## src/rtl/display_scanner_if.sv

```systemverilog
// Bundle of the scanner's display-side signals; the scanner owns the o_* outputs,
// the surrounding controller owns the i_* inputs.
interface display_scanner_if;
  logic        i_tick;
  logic        i_enable;
  logic [15:0] i_digits;
  logic [3:0]  i_dp;
  logic        i_blank_lz;
  logic [3:0]  o_anode;
  logic [6:0]  o_seg;
  logic        o_dp;
  logic [1:0]  o_digit_sel;

  modport master (
    output i_tick, i_enable, i_digits, i_dp, i_blank_lz,
    input  o_anode, o_seg, o_dp, o_digit_sel
  );

  modport slave (
    input  i_tick, i_enable, i_digits, i_dp, i_blank_lz,
    output o_anode, o_seg, o_dp, o_digit_sel
  );
endinterface

```

## src/rtl/display_scanner.sv

```systemverilog
// Time-multiplexed 4-digit 7-segment scanner: one digit per tick step, an all-dark
// guard before every digit change, per-frame input latching and leading-zero blanking.
module display_scanner #(
  parameter int GUARD_CYCLES = 16
) (
  input  logic              i_clk,
  input  logic              i_reset,
  display_scanner_if.slave  bus
);

  localparam int CNT_W = (GUARD_CYCLES > 1) ? $clog2(GUARD_CYCLES) : 1;
  localparam logic [CNT_W-1:0] CNT_LAST = CNT_W'(GUARD_CYCLES - 1);

  localparam logic [1:0] ST_IDLE  = 2'd0;
  localparam logic [1:0] ST_GUARD = 2'd1;
  localparam logic [1:0] ST_ON    = 2'd2;

  // Tick synchronizer and rising-edge detector
  logic tick_sync1, tick_sync2, tick_hist;
  logic step_p;

  // NOTE: sequential state is written with non-blocking assignments only, so every
  // flop samples the pre-edge value of its neighbours regardless of block order.
  always_ff @(posedge i_clk or posedge i_reset) begin
    if (i_reset) begin
      tick_sync1 <= 1'b0;
      tick_sync2 <= 1'b0;
      tick_hist  <= 1'b0;
    end else begin
      tick_sync1 <= bus.i_tick;
      tick_sync2 <= tick_sync1;
      tick_hist  <= tick_sync2;
    end
  end

  assign step_p = tick_sync2 & ~tick_hist;

  // Scan state
  logic [1:0]       state;
  logic [CNT_W-1:0] guard_cnt;
  logic [1:0]       idx;
  logic [15:0]      frame_digits;
  logic [3:0]       frame_dp;
  logic             frame_blz;
  logic [3:0]       anode;
  logic [6:0]       seg;
  logic             dp;

  function automatic logic [6:0] hex_to_seg(input logic [3:0] nib);
    logic [6:0] s;
    case (nib)
      4'h0: s = 7'h40;
      4'h1: s = 7'h79;
      4'h2: s = 7'h24;
      4'h3: s = 7'h30;
      4'h4: s = 7'h19;
      4'h5: s = 7'h12;
      4'h6: s = 7'h02;
      4'h7: s = 7'h78;
      4'h8: s = 7'h00;
      4'h9: s = 7'h10;
      4'hA: s = 7'h08;
      4'hB: s = 7'h03;
      4'hC: s = 7'h46;
      4'hD: s = 7'h21;
      4'hE: s = 7'h06;
      default: s = 7'h0E;
    endcase
    return s;
  endfunction

  // A digit is a leading zero when it and every more significant digit are zero.
  function automatic logic digit_blanked(input logic [15:0] digits,
                                         input logic        blz,
                                         input logic [1:0]  sel);
    logic lz;
    case (sel)
      2'd3:    lz = (digits[15:12] == 4'h0);
      2'd2:    lz = (digits[15:8]  == 8'h00);
      2'd1:    lz = (digits[15:4]  == 12'h000);
      default: lz = 1'b0;
    endcase
    return blz & lz;
  endfunction

  // Next-slot decode; a step into digit 0 opens a new frame and uses live inputs.
  logic [1:0]  next_idx;
  logic [15:0] src_digits;
  logic [3:0]  src_dp;
  logic        src_blz;
  logic        next_blank;
  logic [6:0]  next_seg;
  logic        next_dp;
  logic [3:0]  on_anode;

  // NOTE: each always_comb output gets a default at the top so no path leaves it
  // unassigned, which is what keeps latches from being inferred.
  always_comb begin
    next_idx   = idx + 2'd1;
    src_digits = frame_digits;
    src_dp     = frame_dp;
    src_blz    = frame_blz;
    if (next_idx == 2'd0) begin
      src_digits = bus.i_digits;
      src_dp     = bus.i_dp;
      src_blz    = bus.i_blank_lz;
    end
    next_blank = digit_blanked(src_digits, src_blz, next_idx);
    next_seg   = next_blank ? 7'h7F : hex_to_seg(src_digits[{next_idx, 2'b00} +: 4]);
    next_dp    = next_blank | ~src_dp[next_idx];
    on_anode   = digit_blanked(frame_digits, frame_blz, idx) ? 4'hF
                                                             : ~(4'b0001 << idx);
  end

  always_ff @(posedge i_clk or posedge i_reset) begin
    if (i_reset) begin
      state        <= ST_IDLE;
      guard_cnt    <= '0;
      idx          <= 2'd3;
      // NOTE: the frame latch is a handful of flops, not a RAM, so it is reset to
      // keep the first blanking decision after reset free of X.
      frame_digits <= 16'h0000;
      frame_dp     <= 4'h0;
      frame_blz    <= 1'b0;
      anode        <= 4'hF;
      seg          <= 7'h7F;
      dp           <= 1'b1;
    end else if (!bus.i_enable) begin
      state <= ST_IDLE;
      anode <= 4'hF;
    end else if (step_p) begin
      // Segments change with the anodes dark so they settle during the guard.
      state     <= ST_GUARD;
      guard_cnt <= '0;
      idx       <= next_idx;
      anode     <= 4'hF;
      seg       <= next_seg;
      dp        <= next_dp;
      if (next_idx == 2'd0) begin
        frame_digits <= bus.i_digits;
        frame_dp     <= bus.i_dp;
        frame_blz    <= bus.i_blank_lz;
      end
    end else begin
      case (state)
        ST_GUARD: begin
          if (guard_cnt == CNT_LAST) begin
            state <= ST_ON;
            anode <= on_anode;
          end else begin
            guard_cnt <= guard_cnt + CNT_W'(1);
          end
        end
        default: ;
      endcase
    end
  end

  assign bus.o_anode     = anode;
  assign bus.o_seg       = seg;
  assign bus.o_dp        = dp;
  assign bus.o_digit_sel = idx;

endmodule
```

## src/flat_wrapper.sv

```systemverilog
// flat-port wrapper written by rule: the top's interface ports become plain ports
module display_scanner_flat 
#(
  parameter int GUARD_CYCLES = 16
)
  (i_clk, i_reset, bus_i_tick, bus_i_enable, bus_i_digits, bus_i_dp, bus_i_blank_lz, bus_o_anode, bus_o_seg, bus_o_dp, bus_o_digit_sel);
  display_scanner_if bus_i ();
  input  logic i_clk;
  input  logic i_reset;
  input wire logic [$bits(bus_i.i_tick)-1:0] bus_i_tick;
  input wire logic [$bits(bus_i.i_enable)-1:0] bus_i_enable;
  input wire logic [$bits(bus_i.i_digits)-1:0] bus_i_digits;
  input wire logic [$bits(bus_i.i_dp)-1:0] bus_i_dp;
  input wire logic [$bits(bus_i.i_blank_lz)-1:0] bus_i_blank_lz;
  output wire logic [$bits(bus_i.o_anode)-1:0] bus_o_anode;
  output wire logic [$bits(bus_i.o_seg)-1:0] bus_o_seg;
  output wire logic [$bits(bus_i.o_dp)-1:0] bus_o_dp;
  output wire logic [$bits(bus_i.o_digit_sel)-1:0] bus_o_digit_sel;
  assign bus_i.i_tick = bus_i_tick;
  assign bus_i.i_enable = bus_i_enable;
  assign bus_i.i_digits = bus_i_digits;
  assign bus_i.i_dp = bus_i_dp;
  assign bus_i.i_blank_lz = bus_i_blank_lz;
  assign bus_o_anode = bus_i.o_anode;
  assign bus_o_seg = bus_i.o_seg;
  assign bus_o_dp = bus_i.o_dp;
  assign bus_o_digit_sel = bus_i.o_digit_sel;
  display_scanner #(.GUARD_CYCLES(GUARD_CYCLES)) u_core (.i_clk(i_clk), .i_reset(i_reset), .bus(bus_i));
endmodule
```

## config.mk

```make
export PLATFORM = asap7
export DESIGN_NAME = display_scanner_flat
export DESIGN_NICKNAME = d
export VERILOG_FILES = /design/src/rtl/display_scanner_if.sv /design/src/rtl/display_scanner.sv /design/src/flat_wrapper.sv
export SDC_FILE = /design/constraint.sdc
export NUM_CORES = 1
export LEC_CHECK = 0
export ABC_CLOCK_PERIOD_IN_PS = 410
export CAP_MARGIN = 20
export CORE_ASPECT_RATIO = 1.4
export CORE_MARGIN = 1
export CORE_UTILIZATION = 60
export CORNER = TC
export DETAILED_ROUTE_END_ITERATION = 7
export DONT_BUFFER_PORTS = 1
export PLACE_DENSITY_LB_ADDON = 0.12
export SYNTH_ARGS = -nofsm -noshare
export SYNTH_HDL_FRONTEND = slang
export SYNTH_SLANG_ARGS = --single-unit
```

## constraint.sdc

```tcl
# times in ps, capacitances in fF
create_clock -name i_clk -period 410 [get_ports i_clk]
set_input_delay 20.5 -clock i_clk [delete_from_list [all_inputs] [get_ports i_clk]]
set_output_delay 20.5 -clock i_clk [all_outputs]
set_load 3 [all_outputs]
```

== Word level (Yosys, flattened, before mapping) ==
Memory sizes are Yosys's and may differ from the RTL's.
Index checks and enable logic that the tools add are counted.

* Register bits after elaboration: 44
* ROM bits: 112
* Input port bits: 25
* Output and inout bits: 14
* Logic and storage cells: 67
* Memories: 1

* Add/subtract/negate cells: 2
* $lt $le $gt $ge: 1
* Equality and inequality tests: 11
* Shift-type cells: 2
* Multiplexer cells: 20
* Bitwise operators: 7
* Reductions and logical operators: 11

{| class="wikitable"
|+ Memories
! memory !! depth !! width !! rd ports !! clocked after Yosys merged registers in !! write ports !! line !! text
|-
| (name not given) || 16 || 7 || 1 || 0 || 0 || display_scanner.sv:51 || <nowiki>case (nib)</nowiki>
|}

{| class="wikitable"
|+ Operators with widths
! kind !! count
|-
| $mux 4 || 9
|-
| $logic_not 12->1 || 2
|-
| $logic_not 8->1 || 2
|-
| $mux 16 || 1
|-
| $shiftx 16x5->4 || 1
|-
| $eq 2x2->1 const B || 4
|-
| $logic_not 4->1 || 2
|-
| $mux 2 || 4
|-
| $mux 7 || 1
|-
| $eq 2x1->1 const B || 3
|-
| $ne 3x1->1 const B || 2
|-
| $pmux 1 s3 || 2
|-
| $add 4x1->4 const B || 1
|-
| $eq 4x4->1 const B || 1
|-
| $not 4->4 || 1
|-
| $reduce_and 2->1 || 2
|-
| $shl 1x2->4 const A || 1
|-
| $and 1x1->1 || 3
|-
| $lt 2x3->1 const B || 1
|-
| $reduce_and 3->1 || 1
|-
| $add 2x1->2 const B || 1
|-
| $bmux 1 s2 || 1
|-
| $logic_not 2->1 || 1
|-
| $mux 1 || 2
|-
| other kinds (4) || 5
|}

== Depth between registers and ports, before layout ==
Gate-level depths: netlist (run 1).

* Depth after elaboration: 8
* Mapped depth: 9
* Depth with buffers taken out: 7

== Worst setup path after synthesis (run 1) ==
No wires, ideal clock.

* Path kind: register to register
* Start point: register u_core.idx[1], in the netlist u_core.bus.o_digit_sel[1]
* End point: register u_core.seg[0], in the netlist u_core.bus.o_seg[0]
* Setup time: 19.6 ps
* Data arrival time: 272.6 ps
* Required time: 390.4 ps
* Path slack: 117.8 ps
* Stages on the path, launching flop included: 10
* Cell sequence: DFFASRHQNx1 -> BUFx12f -> INVx11 -> AND2x2 -> OR3x1 -> NAND2x1 -> BUFx3 -> XNOR2x2 -> OAI21x1 -> OA211x2

* Cells in the longest elaborated chain, start to end: 7

{| class="wikitable"
|+ Ends and longest elaborated chain
! what !! line !! text
|-
| start, declared || display_scanner.sv:41 || <nowiki>logic [1:0] idx;</nowiki>
|-
| start signal, assigned || display_scanner.sv:135 || <nowiki>idx <= next_idx;</nowiki>
|-
| $add 2x1->2 (*) || display_scanner.sv:99 || <nowiki>next_idx = idx + 2'd1;</nowiki>
|-
| parallel branches: the longest is 5 deep, another holds $mem_v2 16x7 || - ||
|-
| $mux 7 (*) || display_scanner.sv:109 || <nowiki>next_seg = next_blank ? 7'h7F : hex_to_seg(src_digits[{next_idx, 2'b00} +: 4]);</nowiki>
|-
| end signal, assigned || display_scanner.sv:137 || <nowiki>seg <= next_seg;</nowiki>
|-
| end, declared || display_scanner.sv:46 || <nowiki>logic [6:0] seg;</nowiki>
|}

Mark *: on every way between the ends.
A chain may end at the register's enable or synchronous reset.

== Final worst setup path (run 1) ==
Same ends and word-level chain as after synthesis.

==> results of run 1 <==
[how the worst max path moves through the flow]
stage	start	end	slack (ps)	depth (start not counted)
3_5_place_dp	u_core.bus.o_digit_sel[1]$_DFFE_PP1P_	u_core.bus.o_seg[0]$_DFFE_PP1P_	64	7
3_3_place_gp	u_core.bus.o_digit_sel[1]$_DFFE_PP1P_	u_core.bus.o_seg[0]$_DFFE_PP1P_	67	7
5_1_grt	u_core.bus.o_digit_sel[1]$_DFFE_PP1P_	u_core.bus.o_seg[0]$_DFFE_PP1P_	45	7
4_1_cts	u_core.bus.o_digit_sel[1]$_DFFE_PP1P_	u_core.bus.o_seg[0]$_DFFE_PP1P_	57	7
6_report	u_core.bus.o_digit_sel[1]$_DFFE_PP1P_	u_core.bus.o_seg[0]$_DFFE_PP1P_	54	7
2_1_floorplan	u_core.bus.o_digit_sel[1]$_DFFE_PP1P_	u_core.bus.o_seg[0]$_DFFE_PP1P_	118	9
[cells in the mapped netlist, types with 4 or more instances]
| master | instances | area (um^2) |
|---|---|---|
| OR2x2 | 4 | 0.350 |
| OA211x2 | 5 | 0.583 |
| DFFASRHQNx1 | 39 | 14.8 |
| OR3x1 | 5 | 0.437 |
| BUFx2 | 6 | 0.437 |
| AOI21x1 | 4 | 0.467 |
| AND3x1 | 6 | 0.525 |
| INVx1 | 23 | 1.01 |
| AND2x2 | 12 | 1.05 |
| AO21x1 | 33 | 2.89 |
| NAND2x1 | 16 | 1.40 |
| OA22x2 | 5 | 0.729 |
| OA21x2 | 12 | 1.22 |
| NOR2x1 | 18 | 1.57 |
| AND4x1 | 5 | 0.510 |
[logic make-up after synthesis]
kind of cell	share of synthesized area, %
other	0.135
XOR/XNOR	0.993
adder cells (fa/ha/maj)	0.406
AND/OR/NAND/NOR	21.1
buffers and inverters	8.49
flip-flops	45.8
AO/OA/AOI/OAI	23.1
[through the flow]
| stage | hold slack (ps) | utilization (%) |
|---|---|---|
| after global routing | 0.837 | 76.5 |
| after detailed placement | 10.2 | 67.2 |
| final | -1.04 | 76.5 |
| after floorplan | 10.1 | - |
| after CTS | 0.783 | 76.3 |
| after global placement | 10.2 | 67.2 |
[placed cells by master (no fill, tap or decap), types with 2 or more instances in the layout]
cell type    netlist  layout
DFFASRHQNx1       39      39
AO221x1            3       3
BUFx2              6      62
INVx1             23      22
OR3x1              5       5
INVx2              2       3
OA211x2            5       5
NOR2x1            18      18
BUFx3              1       3
OR4x1              2       2
AO32x1             3       3
AND3x1             6       6
XNOR2x2            2       2
OAI21x1            3       3
AND2x2            12      12
TIEHIx1            1      39
OA22x2             5       5
AND2x4             3       3
AND4x1             5       5
AOI21x1            4       4
OA21x2            12      12
AO21x1            33      33
OR2x2              4       4
NAND2x1           16      16
[layout make-up]
class | instances | area [um^2]
clock buffer | 7 | 0.612
clock inverter | 1 | 0.102
fill | 247 | 12.1
inverter | 26 | 1.33
multi-input combinational | 148 | 14.7
sequential | 39 | 14.8
tap | 62 | 1.81
tie | 39 | 1.71
timing repair buffer | 59 | 4.34
[power by group]
part	leakage, nW	total [mW]	switching (mW)	internal [mW]
clock network	0.776	0.0628	0.0383	0.0245
registers	7.01	0.211	0.0424	0.168
logic	17.6	0.351	0.173	0.178
[layer usage]
| metal | track usage (%) | part of all wire [%] | vias to the layer above | routed length [um] |
|---|---|---|---|---|
| M7 | 0 | 0 | - | 0 |
| M6 | 0 | 0 | 0 | 0 |
| M5 | 3.22 | 4.5 | 0 | 28 |
| M4 | 2.84 | 9.1 | 39 | 57 |
| M3 | 20.9 | 56 | 154 | 348 |
| M2 | 17.8 | 30 | 1275 | 190 |
| M1 | - | - | 911 | - |
[registers in the layout, summed over array words and instances (netlist names)]
signal	flops
u_core.frame_dp	3
u_core.tick_sync2	1
u_core.guard_cnt	4
u_core.bus.o_anode	4
u_core.bus.o_digit_sel	2
u_core.tick_hist	1
u_core.bus.o_dp	1
u_core.bus.o_seg	7
u_core.frame_digits	12
u_core.frame_blz	1
u_core.state	2
u_core.tick_sync1	1
[worst reg2reg max path, stage by stage (launching register included)]
cell	delay, ps
DFFASRHQNx1	110
INVx11	28
AND2x2	32
OR3x1	35
NAND2x1	46
AND2x2	38
AO221x1	24
OA211x2	26
==> out/metrics.csv, run 1 <==
metric,value,unit
status,finished with violations,
violations,hold timing,
drc_errors,0,
vdd.ir_drop.worst,3.30,mV
syn2layout_area_growth,22.0,%
setup_tns,0,ps
grt_max_degree,40,
buffer_ports.inserted,0,
required,448,ps
avgSynthCellArea,0.143,um^2
ctsHtreeMaxLevel,2,
fin_crit,356,ps
skew,5.43,ps
post-cts-setup-buffer-count,0,
dpl_worst_slack,63.7,ps
layout_setup_ws,54.1,ps
ys_seq_area_share,45.8,%
cts_root_buf,BUFx2,
slowest_delay,110,ps
rows,31,
maxCapViolCount,0,
dieWidth,8.20,um
setup_viol,0,
path_cells,"INVx11, AND2x2, OR3x1, NAND2x1, AND2x2, AO221x1, OA211x2",
dpl.cell_count,317,
cts_tree,done,
num_antenna_cells,0,
critPathSlowestCell,DFFASRHQNx1,
hpwl,406,um
vias,2379,
cts_hold_buf,55,
power_density,15800,nW/um^2
nets,343,
cts_resized,0,
ys_ff_latch,39,
hold_class,input pin to async pin,
drive_above_1_share,36.7,%
slew_violations,0,
worst_pin_slew,192,ps
worst_path_most_repeated_cell,AND2x2,
r2r_slack,54,ps
critical_path_arrival,394,ps
crit_type,register to register,
grt.total_usage,9.21,%
grt_pass1_wl,1.01,mm
cp_top_family,simple AND/OR/NAND/NOR gates,
rr_worst_depth,7,
boundaryPins,39,
hold_slack,-1.04,ps
syn_inst,226,
ys_async_sr_fraction,100,%
synthDistinctLibCells,35,
stdcell_area,39.4,um^2
worstSkewPairLatency,55,ps
r2r-end,u_core.bus.o_seg[0]$_DFFE_PP1P_,
hold_viol,2,
grt_overflow,0,
dr.pass1.iters,4,
cts.sinks,39,
power,0.624,mW
p_leak,25.4,nW
grt_setup_unrepaired,false,
yosys_warnings,1,
synth_flop_cell,DFFASRHQNx1,
routed_via_density,6.24,
clk_pin_slew,37,ps
cp_max_fo,19,
start_util,62.7,%
instances_no_fill,381,
wl_per_cell,1.64,um
cts_made_buffers,5,
fin_crit_sh,86.8,%
first_iter_violations,52,
maxClockFrequency,2810,MHz
dieArea,87.6,um^2
routabilityCongestion,0.501,
placed_cell_area,34.6,um^2
path_buf_inv,1,
relSlewSlack,40.0,%
clockBufferDepth,2,
netlist_area,32.3,um^2
grt_pass1_vias,2182,
r2r_start,u_core.bus.o_digit_sel[1]$_DFFE_PP1P_,
start_kind,register,
die_h,10.7,um
drt.antenna.violating_nets,0,
core-area,51.5,um^2
wirelength,625,um
crit_path_end_kind,register,
Power figures use the tool's default switching activity.
==> run 2, diff against run 1 <==
CELL_PAD_IN_SITES_DETAIL_PLACEMENT = 0   (was default)
CELL_PAD_IN_SITES_GLOBAL_PLACEMENT = 2   (was default)
CORE_UTILIZATION = 42   (was 60)
==> run 2 against run 1 <==
- the run now ends clean
- die area increased by 33%
- critical endpoint unchanged
- sequential share of layout area decreased by 0.69 points
- critical path type unchanged
- largest cell class unchanged
- global-route usage decreased by 2.0 points
==> out/metrics.csv, run 2 (same netlist as run 1, synthesis figures left out) <==
metric,value,unit,change
clockBufferDepth,2,,unchanged
final-seq-area,14.8,um^2,unchanged
fin_crit_sh,87.4,%,+0.55 points
boundaryPins,39,,unchanged
fin_crit,358,ps,+2.24 ps
vias,2290,,-3.7%
nets,346,,+0.87%
cts_tree,done,,
buffer_ports.inserted,0,,unchanged
rr_worst_depth,7,,unchanged
routabilityCongestion,0.527,,+5.2%
dieWidth,9.41,um,+15%
crit_type,register to register,,
layout_commonest_cell,BUFx2,,
worstSkewPairLatency,56,ps,about the same
first_iter_violations,45,,-13%
grt_pass1_wl,1.05,mm,+3.2%
power,0.631,mW,+1.1%
ctsHtreeMaxLevel,2,,unchanged
rows,38,,+23%
cp_max_fo,19,,unchanged
final_cell_mix,"63 x BUFx2, 39 x DFFASRHQNx1, 39 x TIEHIx1, 33 x AO21x1, 22 x INVx1",,
p_leak,25.8,nW,+1.7%
vdd.ir_drop.worst,3.54,mV,+7.5%
grt_max_degree,24,,-40%
cts_made_buffers,5,,unchanged
skew,5.38,ps,-0.0454 ps
grt_overflow,0,,unchanged
critical_path_arrival,397,ps,+3 ps
slew_violations,0,,unchanged
wirelength,638,um,+2.1%
setup_tns,0,ps,unchanged
relSlewSlack,63.7,%,+24 points
hold_class,input pin to register,,
power_density,15700,nW/um^2,-0.78%
grt.total_usage,7.19,%,-2.0 points
hpwl,444,um,+9.4%
dpl_worst_slack,59.7,ps,-4.08 ps
dr.pass1.iters,4,,unchanged
layout_setup_ws,51.8,ps,-2.24 ps
cts_root_buf,BUFx2,,
clk_pin_slew,38,ps,about the same
core-area,75.3,um^2,+46%
syn2layout_area_growth,24.3,%,
post-cts-setup-buffer-count,0,,unchanged
hold_viol,0,,-2
status,"finished, final reports clean",,
grt_pass1_vias,2228,,+2.1%
fillers,406,,+64%
maxCapViolCount,0,,unchanged
start_kind,register,,
routed_via_density,5.75,,-7.9%
largest_reg_flops,12,,unchanged
wl_per_cell,1.60,um,-2.3%
worst_pin_slew,116,ps,-75.9 ps
drive_above_1_share,37.3,%,+0.59 points
die_h,12.4,um,+16%
hold_depth,3,,
drc_errors,0,,unchanged
dieArea,116,um^2,+33%
start_util,42.9,%,-20 points
cts.sinks,39,,unchanged
multi_input_area,14.7,um^2,unchanged
num_antenna_cells,0,,unchanged
grt_setup_unrepaired,false,,
required,449,ps,about the same
setup_viol,0,,unchanged
maxClockFrequency,2790,MHz,-0.63%
crit_path_end_kind,register,,
drt.antenna.violating_nets,0,,unchanged
regMostFlops,u_core.frame_digits,,
==> run 2: cell count changes in the layout (fill, tap and decap cells not counted) <==
cell / change
BUFx3: +1
BUFx10: +1
INVx5: -1
BUFx2: +1
INVx3: +1
==> run 2: path summary, 6_finish.rpt <==
check	start	endpoint	slack, ps
min reg2reg	u_core.tick_sync1$_DFF_PP0_	u_core.tick_sync2$_DFF_PP0_	46
min in group asynchronous	i_reset	u_core.bus.o_digit_sel[0]$_DFFE_PP1P_	3
min	bus_i_enable	u_core.state[0]$_DFFE_PP0P_	3
max in group asynchronous	i_reset	u_core.guard_cnt[3]$_DFFE_PP0P_	333
max reg2reg	u_core.bus.o_digit_sel[1]$_DFFE_PP1P_	u_core.bus.o_seg[0]$_DFFE_PP1P_	52
max	u_core.bus.o_digit_sel[1]$_DFFE_PP1P_	u_core.bus.o_seg[0]$_DFFE_PP1P_	52
==> run 2: per-layer routing <==
layer | GRT usage [%] | vias up | wire length (um)
M1 | - | 917 | -
M2 | 14.3 | 1258 | 238
M3 | 15.3 | 90 | 327
M4 | 2.72 | 25 | 44
M5 | 2.89 | 0 | 27
M6 | 0 | 0 | 0
M7 | 0 | - | 0
==> run 2: area by class of cell <==
class,count,share of cell area (%)
sequential,39,36.8
multi-input combinational,148,36.7
timing repair buffer,62,11.4
tap,76,5.52
tie,39,4.25
inverter,26,3.30
clock buffer,7,1.85
clock inverter,1,0.182
==> run 2: repair_timing <==
action / CTS / global route
hold endpoints to repair: 49 / 0
gates resized for setup: 0 / 0
hold buffers: 58 / 0
==> run 2: power breakdown <==
| part | internal, mW | switching, mW |
|---|---|---|
| registers | 0.168 | 0.0391 |
| clock network | 0.0317 | 0.0392 |
| logic | 0.179 | 0.174 |
==> run 2: per-stage QoR <==
step	hold slack, ps	area (um^2)	utilization [%]	cells
2_1_floorplan	10.1	34.0	-	264
3_3_place_gp	10.2	35.1	46.6	332
3_5_place_dp	10.2	35.1	46.6	332
4_1_cts	2.50	40.2	53.3	398
5_1_grt	1.46	40.2	53.3	398
6_report	3.44	40.2	53.3	398
==> run 2: critical path, stage by stage (launching register included) <==
cell	delay (ps)
DFFASRHQNx1	114
INVx11	27
AND2x2	29
OR3x1	35
NAND2x1	46
XNOR2x2	47
OAI21x1	11
OA211x2	28
